## src/rtl/wb_stage.sv

```systemverilog
`timescale 1ns/1ps
`default_nettype none
// ============================================================================
// Module  : wb_stage
// Purpose : Writeback stage of the 8-bit RISC core. Selects one of NSRC
//           result sources, applies an extension/swap mode and holds the
//           result in a 2-entry skid buffer (head H, skid S) under a
//           valid/ready handshake. Provides a youngest-first forwarding
//           lookup and a wrapping 16-bit commit counter.
// Ports   : clk, rst_n (sync, active low)
//           in_valid/in_ready   upstream handshake (in_ready registered)
//           src_data, sel, mode sources, source select, result mode
//           we, waddr           write request and destination
//           out_ready           register-file port free
//           rf_we/rf_waddr/rf_wdata/out_valid  head entry to register file
//           fwd_raddr/fwd_hit/fwd_data         forwarding lookup
//           sel_err             pulse: accepted entry had sel >= NSRC
//           commit_cnt          number of completed register writes
// Revision: 1.0  initial release
// ============================================================================
module wb_stage #(
  parameter int DW      = 8,
  parameter int NSRC    = 4,
  parameter int AW      = 3,
  parameter bit ZERO_RO = 1'b1,
  parameter int SW      = (NSRC > 1) ? $clog2(NSRC) : 1
) (
  input  logic               clk,
  input  logic               rst_n,
  input  logic               in_valid,
  output logic               in_ready,
  input  logic [NSRC*DW-1:0] src_data,
  input  logic [SW-1:0]      sel,
  input  logic [1:0]         mode,
  input  logic               we,
  input  logic [AW-1:0]      waddr,
  input  logic               out_ready,
  output logic               rf_we,
  output logic [AW-1:0]      rf_waddr,
  output logic [DW-1:0]      rf_wdata,
  output logic               out_valid,
  input  logic [AW-1:0]      fwd_raddr,
  output logic               fwd_hit,
  output logic [DW-1:0]      fwd_data,
  output logic               sel_err,
  output logic [15:0]        commit_cnt
);

  localparam int c_HW = DW / 2;

  localparam logic [1:0] c_MODE_PASS = 2'b00;
  localparam logic [1:0] c_MODE_ZEXT = 2'b01;
  localparam logic [1:0] c_MODE_SEXT = 2'b10;
  localparam logic [1:0] c_MODE_SWAP = 2'b11;

  // Head entry
  logic          r_h_valid;
  logic          r_h_we;
  logic [AW-1:0] r_h_addr;
  logic [DW-1:0] r_h_data;
  // Skid entry
  logic          r_s_valid;
  logic          r_s_we;
  logic [AW-1:0] r_s_addr;
  logic [DW-1:0] r_s_data;

  logic          r_in_ready;
  logic          r_sel_err;
  logic [15:0]   r_commit_cnt;

  logic [DW-1:0]   w_sel_data;
  logic            w_sel_ok;
  logic [c_HW-1:0] w_lo;
  logic [c_HW-1:0] w_hi;
  logic [DW-1:0]   w_new_data;
  logic            w_new_we;
  logic            w_accept;
  logic            w_drain;
  logic            w_commit;
  logic            w_s_valid_nxt;
  logic            w_h_hit;
  logic            w_s_hit;

  // Source mux; an out-of-range select leaves the data at zero and flags it.
  always_comb begin
    w_sel_data = '0;
    w_sel_ok   = 1'b0;
    for (int k = 0; k < NSRC; k++) begin
      if (sel == SW'(k)) begin
        w_sel_data = src_data[k*DW +: DW];
        w_sel_ok   = 1'b1;
      end
    end
  end

  assign w_lo = w_sel_data[c_HW-1:0];
  assign w_hi = w_sel_data[DW-1:c_HW];

  always_comb begin
    w_new_data = w_sel_data;
    case (mode)
      c_MODE_PASS: w_new_data = w_sel_data;
      c_MODE_ZEXT: w_new_data = {{c_HW{1'b0}}, w_lo};
      c_MODE_SEXT: w_new_data = {{c_HW{w_lo[c_HW-1]}}, w_lo};
      c_MODE_SWAP: w_new_data = {w_lo, w_hi};
      default:     w_new_data = w_sel_data;
    endcase
  end

  // Register 0 is hard-wired when ZERO_RO is set, so such writes are dropped
  // at entry; this also keeps address 0 out of the forwarding match.
  assign w_new_we = we & w_sel_ok & ~(ZERO_RO & (waddr == '0));

  assign w_accept = in_valid & r_in_ready;
  assign w_drain  = r_h_valid & out_ready;
  assign w_commit = w_drain & r_h_we;

  // S fills only when H is stalled at accept, and empties when H drains.
  assign w_s_valid_nxt = r_s_valid ? ~w_drain : (w_accept & r_h_valid & ~w_drain);

  always_ff @(posedge clk) begin
    if (!rst_n) begin
      r_h_valid    <= 1'b0;
      r_h_we       <= 1'b0;
      r_h_addr     <= '0;
      r_h_data     <= '0;
      r_s_valid    <= 1'b0;
      r_s_we       <= 1'b0;
      r_s_addr     <= '0;
      r_s_data     <= '0;
      r_in_ready   <= 1'b0;
      r_sel_err    <= 1'b0;
      r_commit_cnt <= 16'd0;
    end else begin
      r_sel_err  <= w_accept & ~w_sel_ok;
      r_in_ready <= ~w_s_valid_nxt;
      if (w_commit) begin
        r_commit_cnt <= r_commit_cnt + 16'd1;
      end
      if (r_s_valid) begin
        // in_ready is low here, so no accept can coincide with this move.
        if (w_drain) begin
          r_h_we    <= r_s_we;
          r_h_addr  <= r_s_addr;
          r_h_data  <= r_s_data;
          r_s_valid <= 1'b0;
        end
      end else if (w_accept) begin
        if (!r_h_valid || w_drain) begin
          r_h_valid <= 1'b1;
          r_h_we    <= w_new_we;
          r_h_addr  <= waddr;
          r_h_data  <= w_new_data;
        end else begin
          r_s_valid <= 1'b1;
          r_s_we    <= w_new_we;
          r_s_addr  <= waddr;
          r_s_data  <= w_new_data;
        end
      end else if (w_drain) begin
        r_h_valid <= 1'b0;
      end
    end
  end

  // S is always the younger entry, so it wins the forwarding lookup.
  assign w_s_hit = r_s_valid & r_s_we & (r_s_addr == fwd_raddr);
  assign w_h_hit = r_h_valid & r_h_we & (r_h_addr == fwd_raddr);

  assign fwd_hit  = w_s_hit | w_h_hit;
  assign fwd_data = w_s_hit ? r_s_data : (w_h_hit ? r_h_data : '0);

  assign in_ready   = r_in_ready;
  assign out_valid  = r_h_valid;
  assign rf_we      = w_commit;
  assign rf_waddr   = r_h_addr;
  assign rf_wdata   = r_h_data;
  assign sel_err    = r_sel_err;
  assign commit_cnt = r_commit_cnt;

endmodule
`default_nettype wire

```

## config.mk

```make
export PLATFORM = asap7
export DESIGN_NAME = wb_stage
export DESIGN_NICKNAME = d
export VERILOG_FILES = /design/src/rtl/wb_stage.sv
export SDC_FILE = /design/constraint.sdc
export NUM_CORES = 1
export LEC_CHECK = 0
export CAP_MARGIN = 20
export CORE_MARGIN = 1.2
export CORE_UTILIZATION = 40
export CORNER = TC
export CTS_CLUSTER_DIAMETER = 8
export DETAILED_ROUTE_END_ITERATION = 10
export DONT_BUFFER_PORTS = 1
export PLACE_DENSITY = 0.68
export RECOVER_POWER = 100
export SKIP_LAST_GASP = 1
export SLEW_MARGIN = 5
export SYNTH_ARGS = -nofsm -noshare
export SYNTH_HDL_FRONTEND = slang
export SYNTH_SLANG_ARGS = --single-unit
```

## constraint.sdc

```tcl
# times in ps, capacitances in fF
create_clock -name clk -period 370 [get_ports clk]
set_input_delay 37 -clock clk [delete_from_list [all_inputs] [get_ports clk]]
set_output_delay 37 -clock clk [all_outputs]
set_load 1 [all_outputs]
```

## asap7_excerpts/config.mk

```make
# Excerpt of asap7/config.mk
# A value set with ?= is a default, which the design's own settings replace.
export DONT_USE_CELLS          = *x1p*_ASAP7* *xp*_ASAP7*
export DONT_USE_CELLS          += SDF* ICG*
export MIN_ROUTING_LAYER       ?= M2
export MIN_CLK_ROUTING_LAYER   ?= M4
export MAX_ROUTING_LAYER       ?= M7
```

## asap7_excerpts/tech.lef

```lef
# Excerpt of asap7/lef/asap7_tech_1x_201209.lef
LAYER M2
  TYPE ROUTING ;
  DIRECTION HORIZONTAL ;
  WIDTH 0.018 ;
  PITCH 0.045 0.036 ;
END M2
LAYER M3
  TYPE ROUTING ;
  DIRECTION VERTICAL ;
  PITCH 0.036 ;
  WIDTH 0.018 ;
END M3
LAYER M4
  TYPE ROUTING ;
  DIRECTION HORIZONTAL ;
  PITCH 0.048 ;
  WIDTH 0.024 ;
END M4
LAYER M5
  TYPE ROUTING ;
  DIRECTION VERTICAL ;
  PITCH 0.048 ;
  WIDTH 0.024 ;
END M5
LAYER M6
  TYPE ROUTING ;
  DIRECTION HORIZONTAL ;
  PITCH 0.064 ;
  WIDTH 0.032 ;
END M6
LAYER M7
  TYPE ROUTING ;
  DIRECTION VERTICAL ;
  PITCH 0.064 ;
  WIDTH 0.032 ;
  TYPE ROUTING ;
  DIRECTION VERTICAL ;
END M7
# Excerpt of asap7/lef/asap7sc7p5t_28_R_1x_220121a.lef
SITE asap7sc7p5t
  CLASS CORE ;
  SIZE 0.054 BY 0.270 ;
END asap7sc7p5t
```

## asap7_excerpts/setRC.tcl

```tcl
# Excerpt of asap7/setRC.tcl
# kohm/um and fF/um, for estimates until the routed wires are extracted.
set_layer_rc -layer M2 -resistance 4.62311E-02 -capacitance 1.84542E-01
set_layer_rc -layer M3 -resistance 3.63251E-02 -capacitance 1.53955E-01
set_layer_rc -layer M4 -resistance 2.03083E-02 -capacitance 1.89434E-01
set_layer_rc -layer M5 -resistance 1.93005E-02 -capacitance 1.71593E-01
set_layer_rc -layer M6 -resistance 1.18619E-02 -capacitance 1.76146E-01
set_layer_rc -layer M7 -resistance 1.25311E-02 -capacitance 1.47030E-01
set_wire_rc -signal -resistance 3.23151E-02 -capacitance 1.73323E-01
set_wire_rc -clock -resistance 5.13971E-02 -capacitance 1.44549E-01
```

## asap7_excerpts/cells.lib

```liberty
/* Parts of the Liberty data used for synthesis and timing (excerpt, values as in the source). It
   holds, for a selection of cell families, the type with the most total area after synthesis of the
   first run. Some cells of the worst setup path after synthesis of the first run are included. Some
   of that path's arcs have their delay table, in full. Further tables are examples, with their
   first few index points only. All files have the units and conditions of the first. Other cells,
   attributes and tables are omitted. */
/* asap7/lib/NLDM/asap7sc7p5t_INVBUF_RVT_TT_nldm_220122.lib.gz */
library (asap7sc7p5t_INVBUF_RVT_TT_nldm_211120) {
  delay_model : table_lookup;
  capacitive_load_unit (1,ff);
  leakage_power_unit : "1pW";
  time_unit : "1ps";
  voltage_unit : "1V";
  nom_temperature : 25;
  nom_voltage : 0.7;
  operating_conditions (PVT_0P7V_25C) {
    process : 1;
    temperature : 25;
    voltage : 0.7;
  }
  cell (BUFx2_ASAP7_75t_R) {
    area : 0.0729;
    leakage_power () {
      value : 136.426;
    }
    pin (Y) {
      direction : output;
      function : "A";
    }
    pin (A) {
      direction : input;
      capacitance : 0.534279;
    }
  }
  cell (INVx1_ASAP7_75t_R) {
    area : 0.04374;
    leakage_power () {
      value : 51.1588;
    }
    pin (Y) {
      direction : output;
      function : "!A";
    }
    pin (A) {
      direction : input;
      capacitance : 0.619928;
    }
  }
}
/* asap7/lib/NLDM/asap7sc7p5t_OA_RVT_TT_nldm_211120.lib.gz */
library (asap7sc7p5t_OA_RVT_TT_nldm_211120) {
  power_lut_template (power_template_7x7_x1) {
    variable_1 : input_transition_time;
    variable_2 : total_output_net_capacitance;
  }
  cell (OA211x2_ASAP7_75t_R) {
    area : 0.11664;
    leakage_power () {
      value : 158.446;
    }
    pin (Y) {
      direction : output;
      function : "(A1 * B * C) + (A2 * B * C)";
      internal_power () {
        related_pin : "C";
        when : "(!A1 * A2 * B)";
        rise_power (power_template_7x7_x1) {
          index_1 ("5, 10");
          index_2 ("1.44, 2.88");
          values ( \
            "0.182451, 0.188444", \
            "0.18054, 0.186668" \
          );
        }
      }
    }
    pin (A1) {
      direction : input;
      capacitance : 0.488092;
    }
    pin (A2) {
      direction : input;
      capacitance : 0.516908;
    }
    pin (B) {
      direction : input;
      capacitance : 0.393812;
    }
    pin (C) {
      direction : input;
      capacitance : 0.404454;
    }
  }
}
/* asap7/lib/NLDM/asap7sc7p5t_SEQ_RVT_TT_nldm_220123.lib */
library (asap7sc7p5t_SEQ_RVT_TT_nldm_220123) {
  lu_table_template (delay_template_7x7) {
    variable_1 : input_net_transition;
    variable_2 : total_output_net_capacitance;
  }
  power_lut_template (passive_power_template_7x1) {
    variable_1 : input_transition_time;
  }
  cell (DFFHQNx1_ASAP7_75t_R) {
    area : 0.2916;
    leakage_power () {
      value : 229.737;
    }
    pin (QN) {
      direction : output;
      function : "IQN";
      timing () {
        related_pin : "CLK";
        timing_sense : non_unate;
        timing_type : rising_edge;
        cell_fall (delay_template_7x7) {
          index_1 ("5, 10, 20, 40, 80, 160, 320");
          index_2 ("0.72, 1.44, 2.88, 5.76, 11.52, 23.04, 46.08");
          values ( \
            "45.3965, 50.6291, 58.9449, 71.3712, 92.0028, 130.155, 205.035", \
            "47.1353, 52.3665, 60.6831, 73.1098, 93.7363, 131.906, 206.78", \
            "50.4067, 55.6394, 63.9543, 76.3841, 97.0178, 135.181, 210.049", \
            "56.0443, 61.2689, 69.5821, 82.014, 102.663, 140.816, 215.688", \
            "63.7522, 69.0054, 77.3232, 89.7627, 110.403, 148.556, 223.446", \
            "74.2208, 79.4393, 87.7537, 100.194, 120.85, 159.017, 233.905", \
            "88.24, 93.4425, 101.744, 114.199, 134.848, 173.039, 247.907" \
          );
        }
      }
    }
    pin (CLK) {
      direction : input;
      capacitance : 0.474736;
      internal_power () {
        when : "(!D * !QN)";
        fall_power (passive_power_template_7x1) {
          index_1 ("5, 10");
          values ( \
            "0.573837, 0.570405" \
          );
        }
      }
    }
    pin (D) {
      direction : input;
      capacitance : 0.558822;
    }
    ff (IQN,IQNN) {
      clocked_on : "CLK";
      next_state : "!D";
    }
  }
}
/* asap7/lib/NLDM/asap7sc7p5t_SIMPLE_RVT_TT_nldm_211120.lib.gz */
library (asap7sc7p5t_SIMPLE_RVT_TT_nldm_211120) {
  lu_table_template (delay_template_7x7_x1) {
    variable_1 : input_net_transition;
    variable_2 : total_output_net_capacitance;
  }
  cell (AND2x4_ASAP7_75t_R) {
    area : 0.1458;
    pin (Y) {
      direction : output;
      function : "(A * B)";
      timing () {
        related_pin : "B";
        timing_sense : positive_unate;
        timing_type : combinational;
        cell_rise (delay_template_7x7_x1) {
          index_1 ("5, 10, 20, 40, 80, 160, 320");
          index_2 ("2.88, 5.76, 11.52, 23.04, 46.08, 92.16, 184.32");
          values ( \
            "18.6756, 22.2682, 28.5449, 40.2857, 63.2685, 109.031, 200.424", \
            "20.1789, 23.7591, 30.0405, 41.7883, 64.7817, 110.548, 201.936", \
            "23.3771, 26.9482, 33.2286, 44.9868, 67.9941, 113.772, 205.17", \
            "28.2726, 31.9331, 38.3142, 50.109, 73.11, 118.879, 210.289", \
            "34.775, 38.4717, 44.768, 56.6828, 79.77, 125.643, 216.998", \
            "43.2358, 47.1337, 53.5716, 65.3114, 88.4222, 134.665, 225.958", \
            "53.4335, 57.8262, 64.5998, 76.3532, 99.2799, 145.099, 236.736" \
          );
        }
      }
    }
    pin (A) {
      direction : input;
      capacitance : 1.02282;
    }
    pin (B) {
      direction : input;
      capacitance : 0.986417;
    }
  }
  cell (NAND2x1_ASAP7_75t_R) {
    area : 0.08748;
    leakage_power () {
      value : 91.2355;
    }
    pin (Y) {
      direction : output;
      function : "(!A) + (!B)";
    }
    pin (A) {
      direction : input;
      capacitance : 0.990183;
    }
    pin (B) {
      direction : input;
      capacitance : 0.990331;
    }
  }
  cell (OR5x1_ASAP7_75t_R) {
    area : 0.11664;
    pin (Y) {
      direction : output;
      function : "(A) + (B) + (C) + (D) + (E)";
      timing () {
        related_pin : "D";
        timing_sense : positive_unate;
        timing_type : combinational;
        cell_fall (delay_template_7x7_x1) {
          index_1 ("5, 10, 20, 40, 80, 160, 320");
          index_2 ("0.72, 1.44, 2.88, 5.76, 11.52, 23.04, 46.08");
          values ( \
            "44.6908, 49.2115, 56.4954, 68.3549, 88.8618, 127.063, 201.907", \
            "45.8259, 50.3696, 57.6235, 69.4994, 90.048, 128.197, 203.048", \
            "47.8468, 52.3726, 59.6515, 71.5095, 92.0576, 130.219, 205.047", \
            "51.3961, 55.9351, 63.1926, 75.0521, 95.6129, 133.757, 208.621", \
            "56.8545, 61.5112, 68.937, 80.9289, 101.544, 139.736, 214.59", \
            "64.6444, 69.4907, 77.1637, 89.4684, 110.467, 149.096, 224.027", \
            "76.0607, 81.3462, 89.5397, 102.439, 123.923, 162.694, 238.036" \
          );
        }
      }
    }
    pin (A) {
      direction : input;
      capacitance : 0.516661;
    }
    pin (B) {
      direction : input;
      capacitance : 0.469667;
    }
    pin (C) {
      direction : input;
      capacitance : 0.468006;
    }
    pin (D) {
      direction : input;
      capacitance : 0.468636;
    }
    pin (E) {
      direction : input;
      capacitance : 0.505944;
    }
  }
}
```

Use of the excerpt's cells after synthesis of the first run --
Cells by type:
- DFFHQNx1 | count 43, area 12.539 um2
- OA211x2 | count 46, area 5.365 um2
- NAND2x1 | count 47, area 4.112 um2
- INVx1 | count 59, area 2.581 um2
- BUFx2 | count 21, area 1.531 um2
- OR5x1 | count 3, area 0.350 um2
- AND2x4 | count 1, area 0.146 um2
- other types (21) | count 116, area 12.758 um2
- total | count 336, area 39.381 um2

Worst setup path after synthesis of the first run, arc by arc --
No wires, ideal clock.
Launch: path kind register to register, launch clock arrival 0.0 ps
Arcs:
- DFFHQNx1 | timing arc CLK to QN, edge in and out rise to fall, input transition 0.0 ps, fanout 5, load 3.26 fF, cell delay 58.8 ps, arrival at the output 58.8 ps
- OR3x1 | timing arc A to Y, edge in and out fall to fall, input transition 37.4 ps, fanout 3, load 1.98 fF, cell delay 40.3 ps, arrival at the output 99.1 ps
- OR5x2 | timing arc E to Y, edge in and out fall to fall, input transition 20.7 ps, fanout 6, load 4.21 fF, cell delay 67.8 ps, arrival at the output 166.9 ps
- OR2x6 | timing arc A to Y, edge in and out fall to fall, input transition 30.5 ps, fanout 7, load 4.47 fF, cell delay 34.6 ps, arrival at the output 201.6 ps
- OR5x1 | timing arc D to Y, edge in and out fall to fall, input transition 13.5 ps, fanout 2, load 2.06 fF, cell delay 54.2 ps, arrival at the output 255.8 ps
- XNOR2x1 | timing arc B to Y, edge in and out fall to rise, input transition 25.9 ps, fanout 1, load 0.99 fF, cell delay 16.3 ps, arrival at the output 272.0 ps
- AND2x4 | timing arc B to Y, edge in and out rise to rise, input transition 19.2 ps, fanout 1, load 0.56 fF, cell delay 20.2 ps, arrival at the output 292.3 ps
At the end point: arrival 292.3 ps, required time 355.1 ps, path slack 62.8 ps

==> metrics, run 1 <==
final worst-path cycle share=0.927; crit path max fanout=16; Hold Violations, Final=0; Clock Latency Late Sink=55 ps; MaxCap Viol Count=0; FFs w/ async S/R, synth=0; clk_skew=6.17 ps; global-route wire length before repair=1280 µm; Setup TNS=0 ps; fillcell total=485; largest family of logic cells by synthesized area=compound AO/OA/AOI/OAI gates; crit path kind=reg2out; pin count of the biggest net entering global routing=40; crit path from=r_s_addr[1]; Slew Limit Headroom=0.583; Post-Syn Area=39.4 µm²; Vias=2787; Clock Power Share=0.285; syn_area_per_cell=0.117 µm²; Yosys reg bits=43; vias in the first global route=2603; sequential power share=0.541; die area=152 µm²; Overflow after GRT=0; combinational fraction of design power=0.173; adder-cell share of the synthesized area=0; Reg2Reg Setup Slack=40 ps; clock slew at reported path FFs=41 ps; share of the synthesized area in the top cell type=0.318; Area growth, synth to finish=4.85%; prevailing post-synth register cell=DFFHQNx1; Root Driver=BUFx2; gpl congestion=0.512; most frequent cell after synthesis=INVx1; Post-CTS Setup Bufs=0; drt total wl=805 µm; crit path max-delay cell type=DFFHQNx1; FMAX=2910 MHz; max incr delay on CP=70 ps; fin crit period=343 ps; placed cell count=391; xor and xnor area share after synthesis=0.0370; CTS H-Tree Depth=2; Worst Path Arrival=306 ps; internal power=196 µW; CTS Buf Count=5; critical path data required time=333 ps; Hold Path Class=in2reg; CTS tree=built; Vias/cell=6.90; worst flop-to-flop path endpoint=commit_cnt[15]; post-synthesis net count=383; antenna-violating nets left=0; layout cell share with drive strength beyond 1=0.301; Tot Pwr=268 µW; pwr dens=6480 mW/mm²; Die Ht=12.3 µm; switching share of power=0.268; crit start category=flip-flop; R2R depth=6; DR pass1 iterations=3; WL per Instance=1.99 µm; Worst Tran Pin Value=133 ps; flip-flop and latch area=12.5 µm²; Ys Warns=1; max-slew violation count=0; diode count=0; Hold Buf Count CTS=5; NetSw=71.8 µW; clk sinks=43; fin cells=404; Final setup viols=0; crit path capture=fwd_data[1]; Peak VDD IR=2.05 mV; register area share after synthesis=0.318; most common library cells after synthesis=INVx1, NAND2x1, OA211x2; Worst R2R Start=commit_cnt[0]; LEAKAGE=0.0346 µW; critical-path cell list=XNOR2x2 > OR5x1 > BUFx3 > NAND2x1 > OA211x2; Compound-Gate Fraction of Synth Area=0.300; library cells used by synthesis=28; Hold Slack=6.04 ps; Worst Setup End Kind=output port; RSZ-0062 raised after global routing=no; Layout Nets=378; die width=12.3 µm; Mapped Cells=336; simple-gate share of the synthesized area=0.240; Initial Utilization=0.412; post-synth top area cell=DFFHQNx1; Synth area leaders=DFFHQNx1, OA211x2, NAND2x1; post-DP HPWL=605 µm; GRT Overall Usage=0.0646; CTS Buffer Depth=2; FP Rows=36; initial detailed-routing violation count=73; I/O pin cnt=87; cts repair resizes=0; status=finished, final reports clean; area of the core=95.5 µm²; # DRC=0; hold path start=in_valid; # port buffers=0; area of the multi-input gates=22.6 µm²
[flip-flops by register name (all words and copies together) (netlist names)]
name,flops
r_s_addr,3
r_s_we,1
commit_cnt,16
rf_waddr,3
r_h_we,1
rf_wdata,8
r_s_data,8
in_ready,1
out_valid,1
r_s_valid,1
[critical path: cells and delay by family (launching register included)]
| family | cells | cell delay, ps |
|---|---|---|
| xor+xnor | 1 | 40 |
| simple gates | 2 | 68 |
| flops | 1 | 70 |
| buf+inv | 1 | 38 |
| compound gates | 1 | 31 |
[worst min-delay path by stage]
stage	endpoint	slack (ps)	depth (start not counted)
global placement	commit_cnt[7]	42	1
floorplan	out_valid	53	2
detailed placement	commit_cnt[9]	43	1
CTS	out_valid	5	3
finish	out_valid	6	3
global route	out_valid	2	3
[kinds of logic after synthesis]
group	after synthesis
xor gates and xnor gates	9
AOI/OAI and AO/OA	99
other	1
DFF	43
buffers and inverters	80
and+or+nand+nor	104
[placed cells by master, fill, tap and decap left out, types with 2 or more instances in the layout]
master,synthesis,final
INVx1,59,59
NAND2x1,47,47
OA211x2,46,46
DFFHQNx1,43,43
OAI21x1,17,17
OR2x2,13,14
AND3x1,14,14
BUFx2,21,13
OR3x1,12,12
AO21x1,9,9
XNOR2x2,8,8
AO32x1,8,8
AND2x2,6,6
OR4x1,4,4
AOI211x1,4,4
AOI21x1,4,4
OR5x1,3,3
OAI22x1,3,3
OA22x2,3,3
OA21x2,3,3
NOR2x1,2,2
[cell type report]
cell class,count,area share
Multi-Input combinational cell,212,0.547
Sequential cell,43,0.304
Inverter,59,0.0625
Tap cell,72,0.0508
Clock buffer,7,0.0166
Timing Repair Buffer,9,0.0162
Clock inverter,1,0.00177
Tie cell,1,0.00106
[stage by stage]
step / setup slack [ps] / utilization / cell area (µm²)
global route: 15.6 / 0.432 / 41.3
finish: 26.9 / 0.432 / 41.3
CTS: 25.6 / 0.434 / 41.4
detailed placement: 50.8 / 0.422 / 40.3
floorplan: 62.8 / - / 39.4
global placement: 55.5 / 0.422 / 40.3
[power groups by stage]
| stage | sequential [µW] | combinational, µW | clock, µW |
|---|---|---|---|
| after floorplan | 150 | 45.2 | 0 |
| after global placement | 151 | 43.4 | 0 |
| after detailed placement | 151 | 43.8 | 0 |
| after CTS | 145 | 46.8 | 77.5 |
| after global routing | 145 | 49.5 | 80.7 |
| final | 145 | 46.4 | 76.4 |
[routing by layer]
metal | GRT usage | vias to the layer above | routed length (µm)
M3 | 0.118 | 172 | 350
M6 | 0 | 0 | 0
M4 | 0.0332 | 36 | 112
M5 | 0.0179 | 2 | 33
M7 | 0 | - | 0
M1 | - | 1134 | -
M2 | 0.149 | 1443 | 308
(Power assumes the default switching activity.)
==> run 2, diff against run 1 <==
--- a/config.mk
+++ b/config.mk
@@ -13,7 +13,6 @@
 export DETAILED_ROUTE_END_ITERATION = 10
 export DONT_BUFFER_PORTS = 1
 export PLACE_DENSITY = 0.68
-export RECOVER_POWER = 100
 export SKIP_LAST_GASP = 1
 export SLEW_MARGIN = 5
 export SYNTH_ARGS = -nofsm -noshare
==> run 2 against run 1 <==
Worst hold slack better by 0.63 ps. Final area up 0.32%. Critical path depth is the same. Maximum frequency grew 0.13%. Clock skew about the same. Clock-buffer cell count did not move. Via count up 0.72%. Critical path type unchanged.
==> metrics, run 2 (synthesized netlist as in run 1, its figures left out) <==
Critical path buffers and inverters=1 (unchanged); critical-path cell list=XNOR2x2 > OR5x1 > BUFx3 > NAND2x1 > OA211x2; LEAKAGE=0.0350 µW (+1.2%); max-slew violation count=0 (unchanged); Top delay family on crit path=flip-flops; fin crit period=343 ps (-0.435 ps); CTS Buffer Depth=2 (unchanged); Hold Path Class=in2reg; most common cell after layout, fill and taps aside=INVx1; # port buffers=0 (unchanged); max reg flops=16 (unchanged); antenna-violating nets left=0 (unchanged); global-route wire length before repair=1280 µm (unchanged); status=finished, final reports clean; CTS H-Tree Depth=2 (unchanged); RSZ-0062 raised after global routing=no; clk sinks=43 (unchanged); layout cell share with drive strength beyond 1=0.301 (unchanged); post-DP HPWL=605 µm (unchanged); Root Driver=BUFx2; Final setup viols=0 (unchanged); CTS tree=built; Reg2Reg Setup Slack=41 ps (+2 ps); crit start category=flip-flop; drt total wl=804 µm (-0.12%); Clock Latency Late Sink=55 ps (about the same); crit path max-delay cell type=DFFHQNx1; Die Ht=12.3 µm (unchanged); clk_skew=6.15 ps (-0.0203 ps); pwr dens=6460 mW/mm² (-0.45%); pin count of the biggest net entering global routing=40 (unchanged); hold path start=out_ready; Slew Limit Headroom=0.582 (-0.00160); Peak VDD IR=2.05 mV (-0.29%); Post-CTS Setup Bufs=0 (unchanged); Tot Pwr=267 µW (-0.13%); worst flop-to-flop path endpoint=commit_cnt[15]; Vias=2807 (+0.72%); initial detailed-routing violation count=65 (-11%); Hold Violations, Final=0 (unchanged); Initial Utilization=0.412 (unchanged); Setup TNS=0 ps (unchanged); gpl congestion=0.512 (unchanged); Worst Path Arrival=306 ps (about the same); I/O pin cnt=87 (unchanged); # DRC=0 (unchanged); critical path data required time=333 ps (about the same); MaxCap Viol Count=0 (unchanged); Vias/cell=6.95 (+0.72%); die area=152 µm² (unchanged); area of the core=95.5 µm² (unchanged); Layout Nets=378 (unchanged); diode count=0 (unchanged); CTS Buf Count=5 (unchanged); GRT Overall Usage=0.0646 (unchanged); Worst Tran Pin Value=134 ps (+0.512 ps); max incr delay on CP=70 ps (about the same); Hold Buf Count CTS=5 (unchanged); final worst-path cycle share=0.926 (-0.00118); Area growth, synth to finish=5.18%; FMAX=2920 MHz (+0.13%); DR pass1 iterations=3 (unchanged); crit path kind=reg2out; Overflow after GRT=0 (unchanged); cts repair resizes=0 (unchanged); vias in the first global route=2603 (unchanged); Hold Slack=6.67 ps (+0.627 ps); Worst R2R Start=commit_cnt[0]; most frequent cells in the layout=INVx1, NAND2x1, OA211x2; FP Rows=36 (unchanged); clock slew at reported path FFs=41 ps (about the same); WL per Instance=1.99 µm (-0.12%); Worst Setup End Kind=output port; WHS Path Cells=3 (unchanged); CP Depth=5 (unchanged); die width=12.3 µm (unchanged); crit path max fanout=16 (unchanged); R2R depth=6 (unchanged); Hold Crit Endpoint=out_valid
## run 2: cell types whose count changed in the layout (fill, tap and decap cells not counted)
cell | before | now
BUFx2 | 13 | 10
BUFx3 | 1 | 4
OR2x2 | 14 | 13
OR2x6 | 0 | 1
## run 2: how the worst max path moves through the flow
| stage | startpoint | endpoint | slack (ps) |
|---|---|---|---|
| after floorplan | commit_cnt[0] | commit_cnt[15] | 63 |
| after global placement | commit_cnt[0] | commit_cnt[15] | 55 |
| after detailed placement | commit_cnt[0] | commit_cnt[15] | 51 |
| after CTS | r_s_addr[0] | fwd_data[1] | 26 |
| after global routing | r_s_addr[1] | fwd_data[1] | 16 |
| final | r_s_addr[1] | fwd_data[7] | 27 |
## run 2: through the flow
stage | area (µm²) | util | setup WS, ps | std cells
after CTS | 41.4 | 0.434 | 25.6 | 404
after detailed placement | 40.3 | 0.422 | 50.8 | 391
final | 41.4 | 0.434 | 27.3 | 404
after global routing | 41.4 | 0.434 | 15.6 | 404
after floorplan | 39.4 | - | 62.8 | 336
after global placement | 40.3 | 0.422 | 55.5 | 391
## run 2: report_power, final
group	total, µW	switching, µW	internal, µW
sequential	145	3.39	142
clock	76.0	45.0	31.1
combinational	46.4	23.1	23.3
total	267	71.4	196
## run 2: cell type report
cell class	count	area, µm²
tie cells	1	0.0437
clock inverters	1	0.0729
inverters	59	2.58
multi-input cells	212	22.7
fillers	483	54.1
clock buffers	7	0.685
well taps	72	2.10
flip-flops and latches	43	12.5
repair buffers	9	0.714
## run 2: worst min-delay path: stages
cell     delay (ps)
BUFx2            15
AO21x1           19
AOI21x1           9
## run 2: routing by layer
metal  routed length (µm)  vias to the layer above  global-route usage
M1                      -                     1134                   -
M2                    305                     1454               0.149
M3                    351                      182               0.118
M4                    113                       35              0.0332
M5                     33                        2              0.0179
M6                      0                        0                   0
M7                      0                        -                   0
==> run 3, diff against run 2 <==
--- a/config.mk
+++ b/config.mk
@@ -5,6 +5,7 @@
 export SDC_FILE = /design/constraint.sdc
 export NUM_CORES = 1
 export LEC_CHECK = 0
+export ABC_AREA = 1
 export CAP_MARGIN = 20
 export CORE_MARGIN = 1.2
 export CORE_UTILIZATION = 40
==> run 3 against run 2 <==
Via count is 5.9% higher. Clock skew is 1.0 ps higher. Worst hold slack worse by 6.0 ps. Clock power is 2.6% lower. Sequential share of layout area is 2.0 points lower. Routed wire length is 8.8% higher. Die area is 4.9% higher. Sequential power hardly changed. Worst setup slack worse by 10 ps. Critical path type unchanged.
==> metrics, run 3 <==
Mapped Cells=365 (+8.6%); final worst setup slack=17.3 ps (-10.0 ps); pwr dens=6080 mW/mm² (-5.7%); max incr delay on CP=69 ps (-2 ps); Initial Utilization=0.412 (about the same); post-layout util=0.438 (+0.00443); pre-CTS setup slack=74.5 ps (+23.7 ps); Slew Limit Headroom=0.348 (-0.234); GRT Overall Usage=0.0647 (+0.000135); Synth area leaders=DFFHQNx1, AO21x1, AOI21x1; CTS Buf Count=5 (unchanged); max reg flops=16 (unchanged); crit path max fanout=9 (-7); Die Ht=12.6 µm (+2.4%); most common library cells after synthesis=INVx1, AO21x1, DFFHQNx1; syn_area_per_cell=0.115 µm² (-2.3%); CTS H-Tree Depth=2 (unchanged); RSZ-0062 raised after global routing=no; clk sinks=43 (unchanged); share of the synthesized area in the top cell type=0.300 (-0.0184); post-DP HPWL=685 µm (+13%); WHS Path Cells=3 (unchanged); Yosys reg bits=43 (unchanged); Final setup viols=0 (unchanged); crit path max-delay cell type=DFFHQNx1; Hold Path Class=in2reg; # port buffers=0 (unchanged); Vias/cell=6.69 (-3.7%); library cells used by synthesis=32 (+14%); status=finished, final reports clean; Worst Path Arrival=316 ps (+10 ps); Clock Latency Late Sink=56 ps (about the same); final worst-path cycle share=0.953 (+0.0271); Area growth, synth to finish=6.28%; M4 wire len=97 µm (-14%); area of the core=101 µm² (+6.2%); R2R depth=8 (+2); # DRC=0 (unchanged); register area share after synthesis=0.300 (-0.0184); Post-Syn Area=41.8 µm² (+6.1%); most frequent cell after synthesis=INVx1; most common cell after layout, fill and taps aside=INVx1; max-slew violation count=0 (unchanged); WL per Instance=1.97 µm (-0.97%); Worst Tran Pin Value=209 ps (+74.9 ps); Overflow after GRT=0 (unchanged); most frequent cells in the layout=INVx1, AO21x1, DFFHQNx1; crit start category=flip-flop; Tot Pwr=270 µW (+1.1%); die area=159 µm² (+4.9%); drt total wl=875 µm (+8.8%); prevailing post-synth register cell=DFFHQNx1; diode count=0 (unchanged); FMAX=2840 MHz (-2.8%); MaxCap Viol Count=0 (unchanged); Critical path buffers and inverters=1 (unchanged); I/O pin cnt=87 (unchanged); clk_skew=7.16 ps (+1.01 ps); FFs w/ async S/R, synth=0 (unchanged); Ys Warns=1 (unchanged); vias in the first global route=2908 (+12%); FP Rows=37 (+2.8%); post-synth top area cell=DFFHQNx1; Root Driver=BUFx2; initial detailed-routing violation count=18 (-72%); critical path data required time=333 ps (about the same); critical-path cell list=XOR2x2 > OA211x2 > NAND2x1 > INVx1 > AO21x1; Hold Violations, Final=0 (unchanged); crit path kind=reg2out; Layout Nets=417 (+10%); CTS Buffer Depth=2 (unchanged); gpl congestion=0.487 (-4.8%); DR pass1 iterations=2 (-1); Setup TNS=0 ps (unchanged); pin count of the biggest net entering global routing=26 (-35%); M3 WL=384 µm (+9.4%); post-synthesis net count=412 (+7.6%); Worst Setup End Kind=output port; LEAKAGE=0.0358 µW (+2.4%); wl on M2=341 µm (+12%); Reg2Reg Setup Slack=71 ps (+30 ps); Peak VDD IR=1.89 mV (-7.6%); layout cell share with drive strength beyond 1=0.222 (-0.0796); die width=12.6 µm (+2.4%); antenna-violating nets left=0 (unchanged); CP Depth=5 (unchanged); clock slew at reported path FFs=39 ps (-2 ps); Vias=2972 (+5.9%); global-route wire length before repair=1370 µm (+6.8%); fin crit period=353 ps (+10.0 ps); Top delay family on crit path=compound AO/OA/AOI/OAI gates; CTS tree=built
run 3: cell count changes after synthesis, moves of 15 or more:
cell,change
NAND2x1,-22
OA211x2,-42
OA21x2,+26
AND3x1,+15
AO21x1,+37
AOI21x1,+28
NOR2x1,+25
run 3: power by group:
| part | leakage (µW) | internal, µW | switching (µW) |
|---|---|---|---|
| Clock | 0.000784 | 30.0 | 44.0 |
| Combinational | 0.0255 | 22.2 | 28.0 |
| Sequential | 0.00950 | 142 | 3.91 |
run 3: cells by family after synthesis:
family	Yosys count	share of synthesized area
buf+inv	82	0.103
simple gates	108	0.266
flops	43	0.300
other cells	1	0.00105
xor+xnor	4	0.0153
compound gates	127	0.314
run 3: metrics by stage:
step                instances  area, µm²  hold WS (ps)
finish                    444       44.4         0.680
global route              444       44.4         0.819
CTS                       441       44.2         0.519
detailed placement        426       42.9          41.7
global placement          426       42.9          41.3
floorplan                 365       41.8          47.8
run 3: timing repair:
item / in CTS / in global routing
endpoints found under the setup margin: 0 / 0
resized for setup: 0 / 0
endpoints found under the hold margin: 30 / 3
hold buffers: 8 / 3
setup buffers: 0 / 0
run 3: layer usage:
layer | global-route usage | part of all wire
M6 | 0 | 0
M3 | 0.122 | 0.44
M7 | 0 | 0
M4 | 0.0312 | 0.11
M2 | 0.141 | 0.39
M5 | 0.0228 | 0.058
run 3: worst paths after layout:
kind	end	start
max	fwd_data[2]	r_s_addr[1]
min reg2reg	commit_cnt[9]	commit_cnt[9]
min	r_s_we	waddr[1]
max reg2reg	rf_wdata[2]	r_s_valid
run 3: cell type report:
class,instances,area [µm²]
fill,524,57.0
multi-input combinational,239,24.9
sequential,43,12.5
inverter,66,3.03
tap,74,2.16
timing repair buffer,14,1.06
clock buffer,7,0.685
tie,1,0.0437
run 3: worst min-delay path, cell delays in order:
cell and delay (ps):
NOR2x1 6, AO21x1 22, AOI21x1 10
